===== src/rtl/input_debouncer.sv =====
// ============================================================================
//  Module      : input_debouncer
//  Description : Synchronises a bouncy asynchronous input into clk and turns
//                it into a clean, registered level. A change is accepted only
//                after DEBOUNCE_CYCLES consecutive synchronised samples at the
//                new level.
//  Revision    : 1.0 - initial release
// ============================================================================
`default_nettype none

module input_debouncer #(
    parameter int SYNC_STAGES     = 2,
    parameter int DEBOUNCE_CYCLES = 4
) (
    input  logic clk,
    input  logic reset,     // asynchronous, active-low
    input  logic raw_in,
    output logic in_edge,
    output logic busy
);

    // Counter width is derived from the qualification length.
    localparam int CNT_W = $clog2(DEBOUNCE_CYCLES + 1);

    localparam logic [CNT_W-1:0] CNT_ZERO = '0;
    localparam logic [CNT_W-1:0] CNT_ONE  = CNT_W'(1);
    localparam logic [CNT_W-1:0] CNT_LAST = CNT_W'(DEBOUNCE_CYCLES - 1);

    localparam logic [1:0] ST_STABLE_LO = 2'd0;
    localparam logic [1:0] ST_CHECK_HI  = 2'd1;
    localparam logic [1:0] ST_STABLE_HI = 2'd2;
    localparam logic [1:0] ST_CHECK_LO  = 2'd3;

    logic [SYNC_STAGES-1:0] sync_q;
    logic                   sync_s;

    logic [1:0]       state_q, state_d;
    logic [CNT_W-1:0] cnt_q,   cnt_d;
    logic             in_edge_q, in_edge_d;

    // Synchroniser chain: raw_in enters bit 0, the MSB is the only copy the
    // FSM is allowed to look at.
    always_ff @(posedge clk or negedge reset) begin
        if (!reset) begin
            sync_q <= '0;
        end else begin
            sync_q <= {sync_q[SYNC_STAGES-2:0], raw_in};
        end
    end

    assign sync_s = sync_q[SYNC_STAGES-1];

    // State register: FSM state, qualification counter and the output level.
    always_ff @(posedge clk or negedge reset) begin
        if (!reset) begin
            state_q   <= ST_STABLE_LO;
            cnt_q     <= CNT_ZERO;
            in_edge_q <= 1'b0;
        end else begin
            state_q   <= state_d;
            cnt_q     <= cnt_d;
            in_edge_q <= in_edge_d;
        end
    end

    // Next-state logic: a candidate change must survive DEBOUNCE_CYCLES
    // consecutive samples; any sample back at the old level restarts it.
    always_comb begin
        state_d   = state_q;
        cnt_d     = cnt_q;
        in_edge_d = in_edge_q;
        case (state_q)
            ST_STABLE_LO: begin
                if (sync_s) begin
                    state_d = ST_CHECK_HI;
                    cnt_d   = CNT_ONE;
                end else begin
                    cnt_d   = CNT_ZERO;
                end
            end
            ST_CHECK_HI: begin
                if (!sync_s) begin
                    state_d = ST_STABLE_LO;
                    cnt_d   = CNT_ZERO;
                end else if (cnt_q == CNT_LAST) begin
                    state_d   = ST_STABLE_HI;
                    in_edge_d = 1'b1;
                    cnt_d     = CNT_ZERO;
                end else begin
                    cnt_d   = cnt_q + CNT_ONE;
                end
            end
            ST_STABLE_HI: begin
                if (!sync_s) begin
                    state_d = ST_CHECK_LO;
                    cnt_d   = CNT_ONE;
                end else begin
                    cnt_d   = CNT_ZERO;
                end
            end
            ST_CHECK_LO: begin
                if (sync_s) begin
                    state_d = ST_STABLE_HI;
                    cnt_d   = CNT_ZERO;
                end else if (cnt_q == CNT_LAST) begin
                    state_d   = ST_STABLE_LO;
                    in_edge_d = 1'b0;
                    cnt_d     = CNT_ZERO;
                end else begin
                    cnt_d   = cnt_q + CNT_ONE;
                end
            end
            default: begin
                state_d   = ST_STABLE_LO;
                cnt_d     = CNT_ZERO;
                in_edge_d = 1'b0;
            end
        endcase
    end

    // Output decode: busy comes only from registered state, so it cannot glitch.
    always_comb begin
        busy    = (state_q == ST_CHECK_HI) || (state_q == ST_CHECK_LO);
        in_edge = in_edge_q;
    end

endmodule

`default_nettype wire


===== config.mk =====
export PLATFORM = ihp-sg13g2
export DESIGN_NAME = input_debouncer
export DESIGN_NICKNAME = d
export VERILOG_FILES = /design/src/rtl/input_debouncer.sv
export SDC_FILE = /design/constraint.sdc
export NUM_CORES = 1
export LEC_CHECK = 0
export BUFFER_PORTS_ARGS = -buffer_cell sg13g2_buf_2
export CORE_AREA = 20 20 83 86
export CTS_CLUSTER_SIZE = 4
export DETAILED_ROUTE_END_ITERATION = 8
export DIE_AREA = 0 0 103 106
export GPL_TIMING_DRIVEN = 0
export HOLD_SLACK_MARGIN = 0.06
export PLACE_DENSITY_LB_ADDON = 0.2
export SKIP_CTS_REPAIR_TIMING = 1
export SLEW_MARGIN = 25
export SYNTH_ARGS = -nofsm -noshare
export SYNTH_HDL_FRONTEND = slang
export SYNTH_SLANG_ARGS = --single-unit

===== constraint.sdc =====
create_clock -name clk -period 2 [get_ports clk]
set_clock_uncertainty 0.15 [all_clocks]
set_input_delay 0.2 -clock clk [delete_from_list [all_inputs] [get_ports clk]]
set_output_delay 0.2 -clock clk [all_outputs]
set_load 0.005 [all_outputs]

===== ihp-sg13g2_excerpts/config.mk =====
# From ihp-sg13g2/config.mk (excerpt)
# The design's config.mk overrides what is set with ?=.
export DONT_USE_CELLS += \
sg13g2_lgcp_1 \
sg13g2_sighold \
sg13g2_slgcp_1 \
sg13g2_dfrbp_2
export IO_PLACER_V ?= Metal2
export IO_PLACER_H ?= Metal3
export MIN_ROUTING_LAYER    ?= Metal2
export MAX_ROUTING_LAYER    ?= Metal5

===== ihp-sg13g2_excerpts/tech.lef =====
# From ihp-sg13g2/lef/sg13g2_tech.lef (excerpt)
LAYER Metal2
  TYPE ROUTING ;
  DIRECTION VERTICAL ;
  PITCH 0.48 ;
  WIDTH 0.20 ;
END Metal2
LAYER Metal3
  TYPE ROUTING ;
  DIRECTION HORIZONTAL ;
  PITCH 0.42 ;
  WIDTH 0.20 ;
END Metal3
LAYER Metal4
  TYPE ROUTING ;
  DIRECTION VERTICAL ;
  PITCH 0.48 ;
  WIDTH 0.20 ;
END Metal4
LAYER Metal5
  TYPE ROUTING ;
  DIRECTION HORIZONTAL ;
  PITCH 0.42 ;
  WIDTH 0.20 ;
END Metal5
# From ihp-sg13g2/lef/sg13g2_stdcell.lef (excerpt)
SITE CoreSite
  CLASS CORE ;
  SIZE 0.48 BY 3.78 ;
END CoreSite

===== ihp-sg13g2_excerpts/setRC.tcl =====
# From ihp-sg13g2/setRC.tcl (excerpt)
# kohm/um and pF/um, for estimates until the routed wires are extracted.
set_layer_rc -layer Metal2 -resistance 2.53519E-03 -capacitance 1.69121E-04
set_layer_rc -layer Metal3 -resistance 1.54329E-03 -capacitance 1.82832E-04
set_layer_rc -layer Metal4 -resistance 6.31424E-04 -capacitance 1.66454E-04
set_layer_rc -layer Metal5 -resistance 6.84051E-04 -capacitance 8.57431E-05
set_wire_rc -signal -resistance 2.07259E-03 -capacitance 1.73072E-04
set_wire_rc -clock -resistance 2.48603E-03 -capacitance 1.44812E-04

===== ihp-sg13g2_excerpts/cells.lib =====
/* Parts of the Liberty data used for synthesis and timing (excerpt, values as in the source).
   Cells: for some kinds of gate, the type with the most total area after synthesis (run 1). Some
   cells of the worst setup path after synthesis (run 1) are included. Delay tables are given for
   some arcs of that path. Further tables are examples, with their first few index points only.
   Other cells, attributes and tables are omitted. */
/* ihp-sg13g2/lib/sg13g2_stdcell_typ_1p20V_25C.lib */
library (sg13g2_stdcell_typ_1p20V_25C) {
  delay_model : table_lookup;
  capacitive_load_unit (1,pf);
  leakage_power_unit : "1pW";
  time_unit : "1ns";
  voltage_unit : "1V";
  nom_temperature : 25;
  nom_voltage : 1.2;
  operating_conditions (sg13g2_stdcell_typ_1p20V_25C) {
    process : 1;
    temperature : 25;
    voltage : 1.2;
  }
  power_lut_template (POWER_7x7ds1) {
    variable_1 : input_transition_time;
    variable_2 : total_output_net_capacitance;
  }
  lu_table_template (TIMING_DELAY_7x7ds1) {
    variable_1 : input_net_transition;
    variable_2 : total_output_net_capacitance;
  }
  power_lut_template (passive_POWER_7x1ds1) {
    variable_1 : input_transition_time;
  }
  cell (sg13g2_and3_2) {
    area : 12.7008;
    pin (X) {
      direction : "output";
      function : "(A*B*C)";
      timing () {
        related_pin : "C";
        timing_sense : positive_unate;
        timing_type : combinational;
        cell_rise (TIMING_DELAY_7x7ds1) {
          index_1 ("0.0186, 0.0966, 0.174, 0.3294, 0.6408, 1.263, 2.5074");
          index_2 ("0.001, 0.0468, 0.078, 0.1296, 0.216, 0.36, 0.6");
          values ( \
            "0.125011, 0.213921, 0.259106, 0.331764, 0.452431, 0.652379, 0.985949", \
            "0.155033, 0.24422, 0.289768, 0.362592, 0.483089, 0.683346, 1.01735", \
            "0.177916, 0.268346, 0.313975, 0.386821, 0.507461, 0.707623, 1.04194", \
            "0.214039, 0.307874, 0.353932, 0.426961, 0.547623, 0.747927, 1.08125", \
            "0.269278, 0.368721, 0.416187, 0.488563, 0.609242, 0.809538, 1.14272", \
            "0.345158, 0.458917, 0.507058, 0.581662, 0.701029, 0.901316, 1.23455", \
            "0.446099, 0.582405, 0.6359, 0.712721, 0.834024, 1.0353, 1.36764" \
          );
        }
      }
    }
    pin (A) {
      direction : "input";
      capacitance : 0.00255446;
      rise_capacitance : 0.00255073;
      fall_capacitance : 0.00255819;
    }
    pin (B) {
      direction : "input";
      capacitance : 0.00252396;
      rise_capacitance : 0.00257083;
      fall_capacitance : 0.00247709;
    }
    pin (C) {
      direction : "input";
      capacitance : 0.00252784;
      rise_capacitance : 0.00258596;
      fall_capacitance : 0.00246972;
    }
  }
  cell (sg13g2_dfrbpq_1) {
    area : 48.9888;
    cell_leakage_power : 510.516;
    pin (Q) {
      direction : "output";
      function : "IQ";
      timing () {
        related_pin : "CLK";
        timing_sense : non_unate;
        timing_type : rising_edge;
        cell_rise (TIMING_DELAY_7x7ds1) {
          index_1 ("0.0186, 0.0966, 0.174, 0.3294, 0.6408, 1.263, 2.5074");
          index_2 ("0.001, 0.0234, 0.039, 0.0648, 0.108, 0.18, 0.3");
          values ( \
            "0.156312, 0.221556, 0.264872, 0.336742, 0.456284, 0.655461, 0.98727", \
            "0.193883, 0.259702, 0.303134, 0.374646, 0.494267, 0.693571, 1.02603", \
            "0.219552, 0.28525, 0.328671, 0.400172, 0.519756, 0.718981, 1.05283", \
            "0.258003, 0.323679, 0.367198, 0.438686, 0.558207, 0.75734, 1.0894", \
            "0.313349, 0.378983, 0.422406, 0.494019, 0.613563, 0.812697, 1.14462", \
            "0.389671, 0.455303, 0.498808, 0.570266, 0.689911, 0.889149, 1.22102", \
            "0.492522, 0.55849, 0.601935, 0.673454, 0.793027, 0.992345, 1.32417" \
          );
        }
      }
    }
    pin (CLK) {
      direction : "input";
      capacitance : 0.00276968;
      rise_capacitance : 0.00296935;
      fall_capacitance : 0.00253673;
      internal_power () {
        rise_power (passive_POWER_7x1ds1) {
          index_1 ("0.0186, 0.0966");
          values ( \
            "0.0110468, 0.0106605" \
          );
        }
      }
    }
    pin (D) {
      direction : "input";
      capacitance : 0.00141962;
      rise_capacitance : 0.00140953;
      fall_capacitance : 0.00142972;
    }
    pin (RESET_B) {
      direction : "input";
      capacitance : 0.00508666;
      rise_capacitance : 0.00509659;
      fall_capacitance : 0.00507838;
    }
    ff (IQ,IQN) {
      clear : "RESET_B'";
      clocked_on : "CLK";
      next_state : "D";
    }
  }
  cell (sg13g2_nor2_1) {
    area : 7.2576;
    cell_leakage_power : 82.9235;
    pin (Y) {
      direction : "output";
      function : "!(A+B)";
      internal_power () {
        related_pin : "B";
        rise_power (POWER_7x7ds1) {
          index_1 ("0.0186, 0.0966, 0.174");
          index_2 ("0.001, 0.0234");
          values ( \
            "0.00214703, 0.00254861", \
            "0.00206685, 0.00230515", \
            "0.00221496, 0.00228389" \
          );
        }
      }
    }
    pin (A) {
      direction : "input";
      capacitance : 0.00304068;
      rise_capacitance : 0.00301218;
      fall_capacitance : 0.00306918;
    }
    pin (B) {
      direction : "input";
      capacitance : 0.00291906;
      rise_capacitance : 0.00299277;
      fall_capacitance : 0.00284534;
    }
  }
  cell (sg13g2_xor2_1) {
    area : 14.5152;
    cell_leakage_power : 184.817;
    pin (X) {
      direction : "output";
      function : "(A^B)";
    }
    pin (A) {
      direction : "input";
      capacitance : 0.00574527;
      rise_capacitance : 0.00581365;
      fall_capacitance : 0.00567688;
    }
    pin (B) {
      direction : "input";
      capacitance : 0.00513561;
      rise_capacitance : 0.00521677;
      fall_capacitance : 0.00505445;
    }
  }
}

# [After elaboration in Yosys (flattened, before gate mapping)]
# Index checks and enable logic that the tools add are counted.
[totals] output_inout_bits=2 ff_bits=8 input_bits=3 word_cells=40
[op_classes] n_eq_ne=12 n_reduce_logical=5 addsub=1 muxes=18
[op_table] operator="$mux 2" n=6
[op_table] operator="$ne 2x2->1 const B" n=6
[op_table] operator="$pmux 3 s4" n=1
[op_table] operator="$mux 3" n=3
[op_table] operator="$pmux 2 s4" n=1
[op_table] operator="$mux 1" n=6
[op_table] operator="$ne 3x3->1 const B" n=2
[op_table] operator="$reduce_and 5->1" n=1
[op_table] operator="$eq 2x2->1 const B" n=2
[op_table] operator="$reduce_and 4->1" n=1
[op_table] operator="$add 3x1->3 const B" n=1
[op_table] operator="$eq 3x2->1 const B" n=1
[op_table] operator="$eq 2x1->1 const B" n=1
[op_table] operator="$logic_not 2->1" n=1
[op_table] operator="$pmux 1 s2" n=1
[op_table] operator="$reduce_bool 2->1" n=1
[op_table] operator="$logic_or 1x1->1" n=1

# [Logic depth before layout (Yosys ltp)]
# Gate-level depths: netlist (run 1).
[depth] ltp_word=4 ltp_mapped=3

# [Least setup slack after synthesis (run 1)]
# OpenSTA, ideal clock, no wires.
[synth_timing] path_type="reg-to-reg" startpoint="register state_q[0]" endpoint="register state_q[1]" t_arrival_ps=605 period_less_slack_ps=877 path_slack_ps=1123 setup_ps=122 path_stages_with_launch=4 path_buffers=0 cell_sequence="dfrbpq_1 -> and2_2 -> and3_2 -> mux2_1"
[synth_between] elab_chain_cells=3
[synth_lines] element="start, declared" line_no="37" source="logic [1:0] state_q, state_d;"
[synth_lines] element="start signal, assigned" line_no="60" source="state_q <= state_d;"
[synth_lines] element="$eq 2x1->1 (tied with other cells)" line_no="72" source="case (state_q)"
[synth_lines] element="$ne 3x3->1 (no source line) or $ne 2x2->1 (tied branches)"
[synth_lines] element="$reduce_and 4->1 (no source line)"
# Parallel ways exist; a longest one is shown, timed or not.
# A chain may end at the register's enable or synchronous reset.

# [Worst setup path in the final report (run 1)]
# Ends and elaborated chain as after synthesis.

# [The excerpt's cells in the synthesized netlist (run 1)]
[synth_cells_by_type] lib_cell="dfrbpq_1" n=8 total_area_um2=391.9
[synth_cells_by_type] lib_cell="nor2_1" n=4 total_area_um2=29.0
[synth_cells_by_type] lib_cell="xor2_1" n=2 total_area_um2=29.0
[synth_cells_by_type] lib_cell="and3_2" n=1 total_area_um2=12.7
[synth_cells_by_type] lib_cell="other types (8)" n=11 total_area_um2=119.8
[synth_cells_by_type] lib_cell="total" n=26 total_area_um2=582.4

# [Worst setup path after synthesis (run 1), arc by arc]
# OpenSTA, ideal clock, no wires.
[synth_launch] path_type="reg-to-reg" launch_clk_at_ns=0.0000
[synth_path_arcs] lib_cell="dfrbpq_1" pins="CLK->Q" edge_in_out="rise->rise" in_slew_ns=0.0000 load_pF=0.0127 arc_delay_ns=0.1813
[synth_path_arcs] lib_cell="and2_2" pins="B->X" edge_in_out="rise->rise" in_slew_ns=0.0619 load_pF=0.0087 arc_delay_ns=0.1182
[synth_path_arcs] lib_cell="and3_2" pins="C->X" edge_in_out="rise->rise" in_slew_ns=0.0377 load_pF=0.0111 arc_delay_ns=0.1521
[synth_path_arcs] lib_cell="mux2_1" pins="S->X" edge_in_out="rise->fall" in_slew_ns=0.0500 load_pF=0.0014 arc_delay_ns=0.1533
[synth_path_end] t_arrival_ns=0.6049 t_required_ns=1.7280 path_slack_ns=1.1231

==> results of run 1 <==
==> area by class of cell <==
class                           instances  area, sq um  area share
Inverter                                3         16.3      0.0247
Timing Repair Buffer                    5         52.6      0.0795
Sequential cell                         8          392       0.592
Multi-Input combinational cell         15          174       0.263
Clock buffer                            3         27.2      0.0411
==> critical path: cells and delay by family (launching register included) <==
family / cells / cell delay, ns
DFF: 1 / 0.21
and+or+nand+nor: 2 / 0.30
muxes: 1 / 0.16
==> kinds of logic (layout without fill, tap and decap cells) <==
group,Yosys count,in the layout
flops,8,8
mux,1,1
simple gates,9,9
compound gates,2,2
buf+inv,3,11
xor+xnor,3,3
==> worst min path at each step <==
stage,startpoint,end,depth (start not counted)
finish,sync_q[0]$_DFF_PN0_,sync_q[1]$_DFF_PN0_,0
global placement,sync_q[0]$_DFF_PN0_,sync_q[1]$_DFF_PN0_,0
CTS,raw_in,sync_q[0]$_DFF_PN0_,1
global route,sync_q[0]$_DFF_PN0_,sync_q[1]$_DFF_PN0_,0
detailed placement,sync_q[0]$_DFF_PN0_,sync_q[1]$_DFF_PN0_,0
floorplan,sync_q[0]$_DFF_PN0_,sync_q[1]$_DFF_PN0_,0
==> flip-flops by register name, indices dropped and copies added, names as in the netlist <==
register,cells
state_q,2
sync_q,2
in_edge,1
cnt_q,3
==> layer usage <==
layer	vias up	wire, um	track usage	part of all wire
Metal1	112	-	-	-
Metal2	101	491	0.0368	0.58
Metal3	2	354	0.0191	0.42
Metal4	0	2	0	0.0024
Metal5	-	0	0	0
==> power groups by stage <==
| stage | logic (mW) | registers, mW | clock network (mW) |
|---|---|---|---|
| 6_report | 0.0675 | 0.298 | 0.0633 |
| 5_1_grt | 0.0743 | 0.303 | 0.0685 |
| 4_1_cts | 0.0678 | 0.297 | 0.0642 |
| 3_5_place_dp | 0.0676 | 0.300 | 0 |
| 3_3_place_gp | 0.0678 | 0.298 | 0 |
| 2_1_floorplan | 0.0461 | 0.294 | 0 |
==> synthesized netlist by cell type, drive strengths merged <==
master	n	area [sq um]
a21oi	1	9.07
inv	3	16.3
xnor2	1	14.5
dfrbpq	8	392
and3	3	38.1
mux2	1	18.1
nand4	1	10.9
nor2	4	29.0
and2	1	10.9
a221oi	1	14.5
xor2	2	29.0
==> metrics by stage <==
step | power (mW) | utilization
detailed placement | 0.368 | 0.164
finish | 0.428 | 0.175
global route | 0.446 | 0.175
floorplan | 0.340 | -
CTS | 0.429 | 0.171
global placement | 0.365 | 0.164
==> flow_metrics.env, run 1 <==
export IMPL_status="finished clean"
export IMPL_drt_first_iter_violations=17
export IMPL_crit_fanout=4
export IMPL_required_ns=1.89
export IMPL_numCtsBuffers=3
export IMPL_firstDrtPassIters=2
export IMPL_nets=39
export IMPL_synth_simple_gate_area_share=0.153
export IMPL_min_period_ns=0.928
export IMPL_grt_overflow_total=0
export IMPL_cts_tree="done"
export IMPL_initial_core_util=0.154
export IMPL_synth_xor_area_share=0.0748
export IMPL_comb_power_share=0.157
export IMPL_nFillCells=270
export IMPL_rsz0062_at_grt="no"
export IMPL_rr_endpoint="state_q[1]$_DFFE_PN0P_"
export IMPL_wl_um=848
export IMPL_std_cell_rows=16
export IMPL_io_pins=5
export IMPL_max_freq_ghz=1.08
export IMPL_period_share=0.464
export IMPL_clock_latency_ns=0.15
export IMPL_cp_slowest_cell="dfrbpq_1"
export IMPL_cts_num_sinks=8
export IMPL_switching_share=0.205
export IMPL_worst_setup_path_type="flip-flop to flip-flop"
export IMPL_reg2reg_from="state_q[0]$_DFFE_PN0P_"
export IMPL_num_antenna_cells=0
export IMPL_clkPwrFrac=0.148
export IMPL_drc=0
export IMPL_critPathCaptureType="flip-flop"
export IMPL_setup_slack_ns=1.07
export IMPL_wl_per_cell_um=24.9
export IMPL_final_cell_mix="dfrbpq_1 (8), buf_2 (7), nor2_1 (4), inv_1 (3)"
export IMPL_p_switching_mw=0.0877
export IMPL_first_global_vias=227
export IMPL_final_hold_viol_count=0
export IMPL_cp_arrival_ns=0.82
export IMPL_drive_gt1_frac=0.265
export IMPL_endpoint="state_q[1]$_DFFE_PN0P_"
export IMPL_core_area_sq_um=3770
export IMPL_via_per_inst=6.32
export IMPL_pre_cts_ws_ns=1.09
export IMPL_synth_seq_cells=8
export IMPL_yosysWarnings=1
export IMPL_tightestPinTransition_ns=0.117
export IMPL_ys_types=12
export IMPL_avgSynthCellArea_sq_um=22.4
export IMPL_drv_cap=0
export IMPL_grt_start_max_net_pins=9
export IMPL_slowest_delay_ns=0.21
export IMPL_cts_path_max_buffers=2
export IMPL_ant_nets=0
export IMPL_drv_fanout=0
export IMPL_synth_comb_area_leader="simple AND/OR/NAND/NOR gates"
export IMPL_r2r_slack_ns=1.07
export IMPL_grt_pass1_wl_um=1400
export IMPL_tns_ns=0
export IMPL_synth_compound_area_frac=0.0405
export IMPL_die_w_um=103
export IMPL_hp_class="flip-flop to flip-flop"
export IMPL_syn_area_sq_um=582
export IMPL_r2r_cells=3
export IMPL_globalplace_congestion=0.484
export IMPL_synth_nets=29
export IMPL_vias=215
export IMPL_die_area_sq_um=10900
export IMPL_tap_cells=0
export IMPL_ys_seq_area_frac=0.673
export IMPL_final_common_cell="dfrbpq_1"
export IMPL_syn2layout_area_growth_pct=13.7
export IMPL_p_int_mw=0.340
export IMPL_clockRootBuffer="buf_2"
export IMPL_power_leakage_nw=197
export IMPL_drv_slew=0
export IMPL_p_per_area_nw_per_um2=647
export IMPL_ir_worst_vdd_mv=1.83
export IMPL_start_kind="flip-flop"
export IMPL_whs_ns=0.0508
export IMPL_antenna_found_initial=0
export IMPL_final_cell_area_sq_um=662
export IMPL_path_cells="and2_2 > and3_2 > mux2_1"
export IMPL_max_slew_margin=0.953
export IMPL_fin_cells=34
export IMPL_placed_cell_area_sq_um=619
export IMPL_grtUsageTotal=0.0133
export IMPL_seqPwrFrac=0.695
export IMPL_h_tree_depth=1
export IMPL_path_clk_slew_ns=0.05
export IMPL_synth_mux_area_frac=0.0312
export IMPL_cp_startpoint="state_q[0]$_DFFE_PN0P_"
export IMPL_io_buffer_count=4
export IMPL_place_inst=30
export IMPL_die_h_um=106
export IMPL_netlist_instances=26
export IMPL_finalSetupViolations=0
export IMPL_dp_hpwl_um=643
Power figures use the tool's default switching activity.
==> inputs of run 2 (changes only) <==
==> constraint.sdc (replaced) <==
create_clock -name clk -period 0.9 [get_ports clk]
set_clock_uncertainty 0.15 [all_clocks]
set_input_delay 0.09 -clock clk [delete_from_list [all_inputs] [get_ports clk]]
set_output_delay 0.09 -clock clk [all_outputs]
set_load 0.005 [all_outputs]
==> run 2 against run 1 <==
Against the previous run: combinational power grew to 2.8 times the previous value; wire length is 1.8% higher; hold slack better by 0.0019 ns; sequential power rose by 120%; cell count up 15%; via count fell by 1.9%; non-clock buffer count is 5 higher; largest cell class unchanged.
==> flow_metrics.env, run 2 (synthesis gave the netlist of run 1 again) <==
export IMPL_h_tree_depth=1
export IMPL_die_w_um=103
export IMPL_final_hold_viol_count=0
export IMPL_dp_hpwl_um=643
export IMPL_final_cell_mix="buf_2 (7), dfrbpq_1 (6), nor2_1 (4), buf_1 (4), inv_1 (3)"
export IMPL_placed_cell_area_sq_um=619
export IMPL_wl_um=863
export IMPL_drv_cap=0
export IMPL_io_buffer_count=4
export IMPL_grt_pass1_wl_um=1400
export IMPL_p_per_area_nw_per_um2=1400
export IMPL_nets=44
export IMPL_grt_start_max_net_pins=9
export IMPL_num_antenna_cells=0
export IMPL_tightestPinTransition_ns=0.118
export IMPL_required_ns=0.79
export IMPL_rr_endpoint="state_q[1]$_DFFE_PN0P_"
export IMPL_max_slew_margin=0.953
export IMPL_grt_overflow_total=0
export IMPL_hp_class="flip-flop to flip-flop"
export IMPL_crit_fanout=3
export IMPL_ant_nets=0
export IMPL_start_kind="flip-flop"
export IMPL_cts_num_sinks=8
export IMPL_std_cell_rows=16
export IMPL_drive_gt1_frac=0.282
export IMPL_path_clk_slew_ns=0.05
export IMPL_top_register="cnt_q"
export IMPL_min_period_ns=0.887
export IMPL_grtUsageTotal=0.0133
export IMPL_ir_worst_vdd_mv=4.06
export IMPL_worst_setup_path_type="flip-flop to flip-flop"
export IMPL_via_per_inst=5.41
export IMPL_final_cell_area_sq_um=711
export IMPL_whs_endpoint="sync_q[1]$_DFF_PN0_"
export IMPL_io_pins=5
export IMPL_total_power_mw=0.993
export IMPL_drv_slew=0
export IMPL_drv_fanout=0
export IMPL_die_area_sq_um=10900
export IMPL_r2r_slack_ns=0.01
export IMPL_critPathCaptureType="flip-flop"
export IMPL_globalplace_congestion=0.484
export IMPL_vias=211
export IMPL_drt_first_iter_violations=6
export IMPL_rsz0062_at_grt="yes"
export IMPL_firstDrtPassIters=4
export IMPL_first_global_vias=227
export IMPL_period_share=0.986
export IMPL_clock_latency_ns=0.16
export IMPL_cts_tree="done"
export IMPL_reg2reg_from="cnt_q[0]$_DFF_PN0_"
export IMPL_core_area_sq_um=3770
export IMPL_hold_depth=0
export IMPL_cp_arrival_ns=0.78
export IMPL_wl_per_cell_um=22.1
export IMPL_final_common_cell="buf_2"
export IMPL_power_leakage_nw=193
export IMPL_numCtsBuffers=3
export IMPL_tap_cells=0
export IMPL_syn2layout_area_growth_pct=22.1
export IMPL_initial_core_util=0.154
export IMPL_finalSetupViolations=0
export IMPL_cp_startpoint="cnt_q[0]$_DFF_PN0_"
export IMPL_cts_path_max_buffers=2
export IMPL_die_h_um=106
export IMPL_r2r_cells=3
export IMPL_status="finished clean"
export IMPL_largest_reg_flops=3
export IMPL_max_freq_ghz=1.13
export IMPL_reg_top3="cnt_q (3), state_q (2), sync_q (2)"
export IMPL_nFillCells=273
export IMPL_drc=0
export IMPL_antenna_found_initial=0
export IMPL_clockRootBuffer="buf_2"
export IMPL_hold_path_startpoint="sync_q[0]$_DFF_PN0_"
-- run 2: how the worst max path moves through the flow --
| stage | to | slack [ns] | cells after the start |
|---|---|---|---|
| detailed placement | state_q[1]$_DFFE_PN0P_ | -0.01 | 3 |
| global route | state_q[1]$_DFFE_PN0P_ | -0.03 | 3 |
| finish | state_q[1]$_DFFE_PN0P_ | 0.01 | 3 |
| CTS | state_q[1]$_DFFE_PN0P_ | -0.03 | 3 |
| global placement | state_q[1]$_DFFE_PN0P_ | -0.01 | 3 |
| floorplan | state_q[1]$_DFFE_PN0P_ | 0.02 | 3 |
-- run 2: per-layer routing --
layer,wire length (um),GRT usage,vias to the layer above
Metal1,-,-,119
Metal2,519,0.0368,90
Metal3,339,0.0191,2
Metal4,4,0,0
Metal5,0,0,-
-- run 2: per-stage QoR --
stage | TNS [ns] | instances | setup slack [ns] | util | hold slack [ns]
floorplan | 0 | 26 | 0.0231 | - | -0.0278
global placement | -0.0140 | 30 | -0.0140 | 0.164 | 0.0339
detailed placement | -0.0143 | 30 | -0.0143 | 0.164 | 0.0328
CTS | -0.0264 | 33 | -0.0264 | 0.171 | -0.133
global route | -0.0282 | 39 | -0.0282 | 0.188 | 0.0598
finish | 0 | 39 | 0.0128 | 0.188 | 0.0527
-- run 2: critical path, stage by stage (launching register included) --
cell	delay [ns]
dfrbpq_2	0.19
and2_2	0.11
and3_2	0.16
mux2_1	0.16
-- run 2: area by class of cell --
| cell class | count | area (sq um) | share of cell area |
|---|---|---|---|
| Inverter | 3 | 16.3 | 0.0230 |
| Multi-Input combinational cell | 15 | 174 | 0.245 |
| Timing Repair Buffer | 10 | 98.0 | 0.138 |
| Sequential cell | 8 | 396 | 0.556 |
| Clock buffer | 3 | 27.2 | 0.0383 |
-- run 2: where the power goes --
part / internal, mW / switching, mW
clock network: 0.0659 / 0.0763
logic: 0.114 / 0.0775
registers: 0.611 / 0.0479
==> inputs of run 3 (changes only) <==
--- a/config.mk
+++ b/config.mk
@@ -6,6 +6,8 @@
 export NUM_CORES = 1
 export LEC_CHECK = 0
 export BUFFER_PORTS_ARGS = -buffer_cell sg13g2_buf_2
+export CELL_PAD_IN_SITES_DETAIL_PLACEMENT = 2
+export CELL_PAD_IN_SITES_GLOBAL_PLACEMENT = 2
 export CORE_AREA = 20 20 83 86
 export CTS_CLUSTER_SIZE = 4
 export DETAILED_ROUTE_END_ITERATION = 8
==> run 3 against run 2 <==
Against the previous run: the run now ends with setup timing unresolved; count of clock-buffer cells in the layout unchanged; via count grew 2.4%; hold slack got worse by 0.0051 ns.
==> flow_metrics.env, run 3 (synthesis gave the netlist of run 1 again) <==
export IMPL_slowest_delay_ns=0.20
export IMPL_grt_overflow_total=0
export IMPL_grt_start_max_net_pins=9
export IMPL_top_register="cnt_q"
export IMPL_ir_worst_vdd_mv=2.87
export IMPL_cts_path_max_buffers=2
export IMPL_use_metal3=0.0214
export IMPL_cp_slowest_cell="dfrbpq_2"
export IMPL_reg_top3="cnt_q (3), state_q (2), sync_q (2)"
export IMPL_via_per_inst=5.54
export IMPL_fin_cells=39
export IMPL_cts_tree="done"
export IMPL_wl_um=940
export IMPL_period_share=1.00
export IMPL_p_int_mw=0.788
export IMPL_seqPwrFrac=0.670
export IMPL_globalplace_congestion=0.489
export IMPL_drive_gt1_frac=0.282
export IMPL_final_common_cell="buf_2"
export IMPL_p_switching_mw=0.199
export IMPL_tns_ns=-0.00112
export IMPL_clockRootBuffer="buf_2"
export IMPL_firstDrtPassIters=3
export IMPL_use_metal2=0.0391
export IMPL_drv_cap=0
export IMPL_vias=216
export IMPL_clkPwrFrac=0.139
export IMPL_max_freq_ghz=1.11
export IMPL_critPathBufInv=0
export IMPL_hp_class="flip-flop to flip-flop"
export IMPL_power_leakage_nw=191
export IMPL_start_kind="flip-flop"
export IMPL_die_area_sq_um=10900
export IMPL_rsz0062_at_grt="yes"
export IMPL_initial_core_util=0.154
export IMPL_nets=44
export IMPL_final_cell_mix="buf_2 (7), dfrbpq_1 (6), nor2_1 (4), buf_1 (4), inv_1 (3)"
export IMPL_failed_checks="setup timing"
export IMPL_switching_share=0.201
export IMPL_antenna_found_initial=0
export IMPL_path_clk_slew_ns=0.05
export IMPL_largest_reg_flops=3
export IMPL_use_metal4=0
export IMPL_crit_family="simple AND/OR/NAND/NOR gates"
export IMPL_crit_fanout=3
export IMPL_max_slew_margin=0.952
export IMPL_grtUsageTotal=0.0144
export IMPL_wl_per_cell_um=24.1
export IMPL_core_area_sq_um=3770
export IMPL_ant_nets=0
export IMPL_grt_busiest_layer="Metal2"
export IMPL_num_antenna_cells=0
export IMPL_std_cell_rows=16
export IMPL_worst_setup_path_type="flip-flop to flip-flop"
export IMPL_clock_latency_ns=0.15
export IMPL_h_tree_depth=1
export IMPL_die_h_um=106
export IMPL_io_pins=5
export IMPL_tap_cells=0
export IMPL_first_global_vias=226
export IMPL_min_period_ns=0.901
export IMPL_p_per_area_nw_per_um2=1390
export IMPL_drt_first_iter_violations=21
export IMPL_setup_slack_ns=-0.00112
export IMPL_finalSetupViolations=1
export IMPL_cp_arrival_ns=0.79
export IMPL_final_util=0.188
export IMPL_grt_pass1_wl_um=1430
export IMPL_drv_slew=0
export IMPL_die_w_um=103
export IMPL_tightestPinTransition_ns=0.120
export IMPL_io_buffer_count=4
export IMPL_pre_cts_ws_ns=-0.0179
export IMPL_drc=0
export IMPL_cts_num_sinks=8
export IMPL_path_cells="and2_2 > and3_2 > mux2_1"
export IMPL_status="complete, but fails checks"
export IMPL_final_hold_viol_count=0
export IMPL_drv_fanout=0
export IMPL_syn2layout_area_growth_pct=22.1
export IMPL_required_ns=0.79
export IMPL_place_inst=30
export IMPL_comb_power_share=0.190
export IMPL_numCtsBuffers=3
export IMPL_critPathCaptureType="flip-flop"
run 3: final cells by class:
cell class | count | area, sq um
flip-flops and latches | 8 | 396
fillers | 285 | 3060
repair buffers | 10 | 98.0
clock buffers | 3 | 27.2
multi-input cells | 15 | 174
inverters | 3 | 16.3
run 3: final timing paths:
path	from	end	slack (ns)	cells past startpoint
max reg2reg	cnt_q[0]$_DFF_PN0_	state_q[1]$_DFFE_PN0P_	-0.001	3
max in group asynchronous	reset	in_edge$_DFFE_PN0P_	0.17	2
min in group asynchronous	reset	cnt_q[0]$_DFF_PN0_	0.40	2
min reg2reg	sync_q[0]$_DFF_PN0_	sync_q[1]$_DFF_PN0_	0.05	0
min	sync_q[0]$_DFF_PN0_	sync_q[1]$_DFF_PN0_	0.05	0
max	cnt_q[0]$_DFF_PN0_	state_q[1]$_DFFE_PN0P_	-0.001	3
run 3: layer usage:
metal	wire, um	share of wire
Metal2	512	0.54
Metal3	409	0.44
Metal4	18	0.019
Metal5	0	0
run 3: stage by stage:
step	hold WS, ns	power [mW]	cell area (sq um)
floorplan	-0.0278	0.756	582
global placement	0.0327	0.813	619
detailed placement	0.0327	0.816	619
CTS	-0.135	0.957	646
global route	0.0602	1.04	711
finish	0.0477	0.987	711
run 3: power by group through the flow:
| stage | sequential, mW | clock, mW | combinational (mW) |
|---|---|---|---|
| final | 0.661 | 0.138 | 0.188 |
| after global routing | 0.671 | 0.161 | 0.212 |
| after CTS | 0.658 | 0.146 | 0.154 |
| after detailed placement | 0.664 | 0 | 0.152 |
| after global placement | 0.662 | 0 | 0.151 |
| after floorplan | 0.653 | 0 | 0.102 |
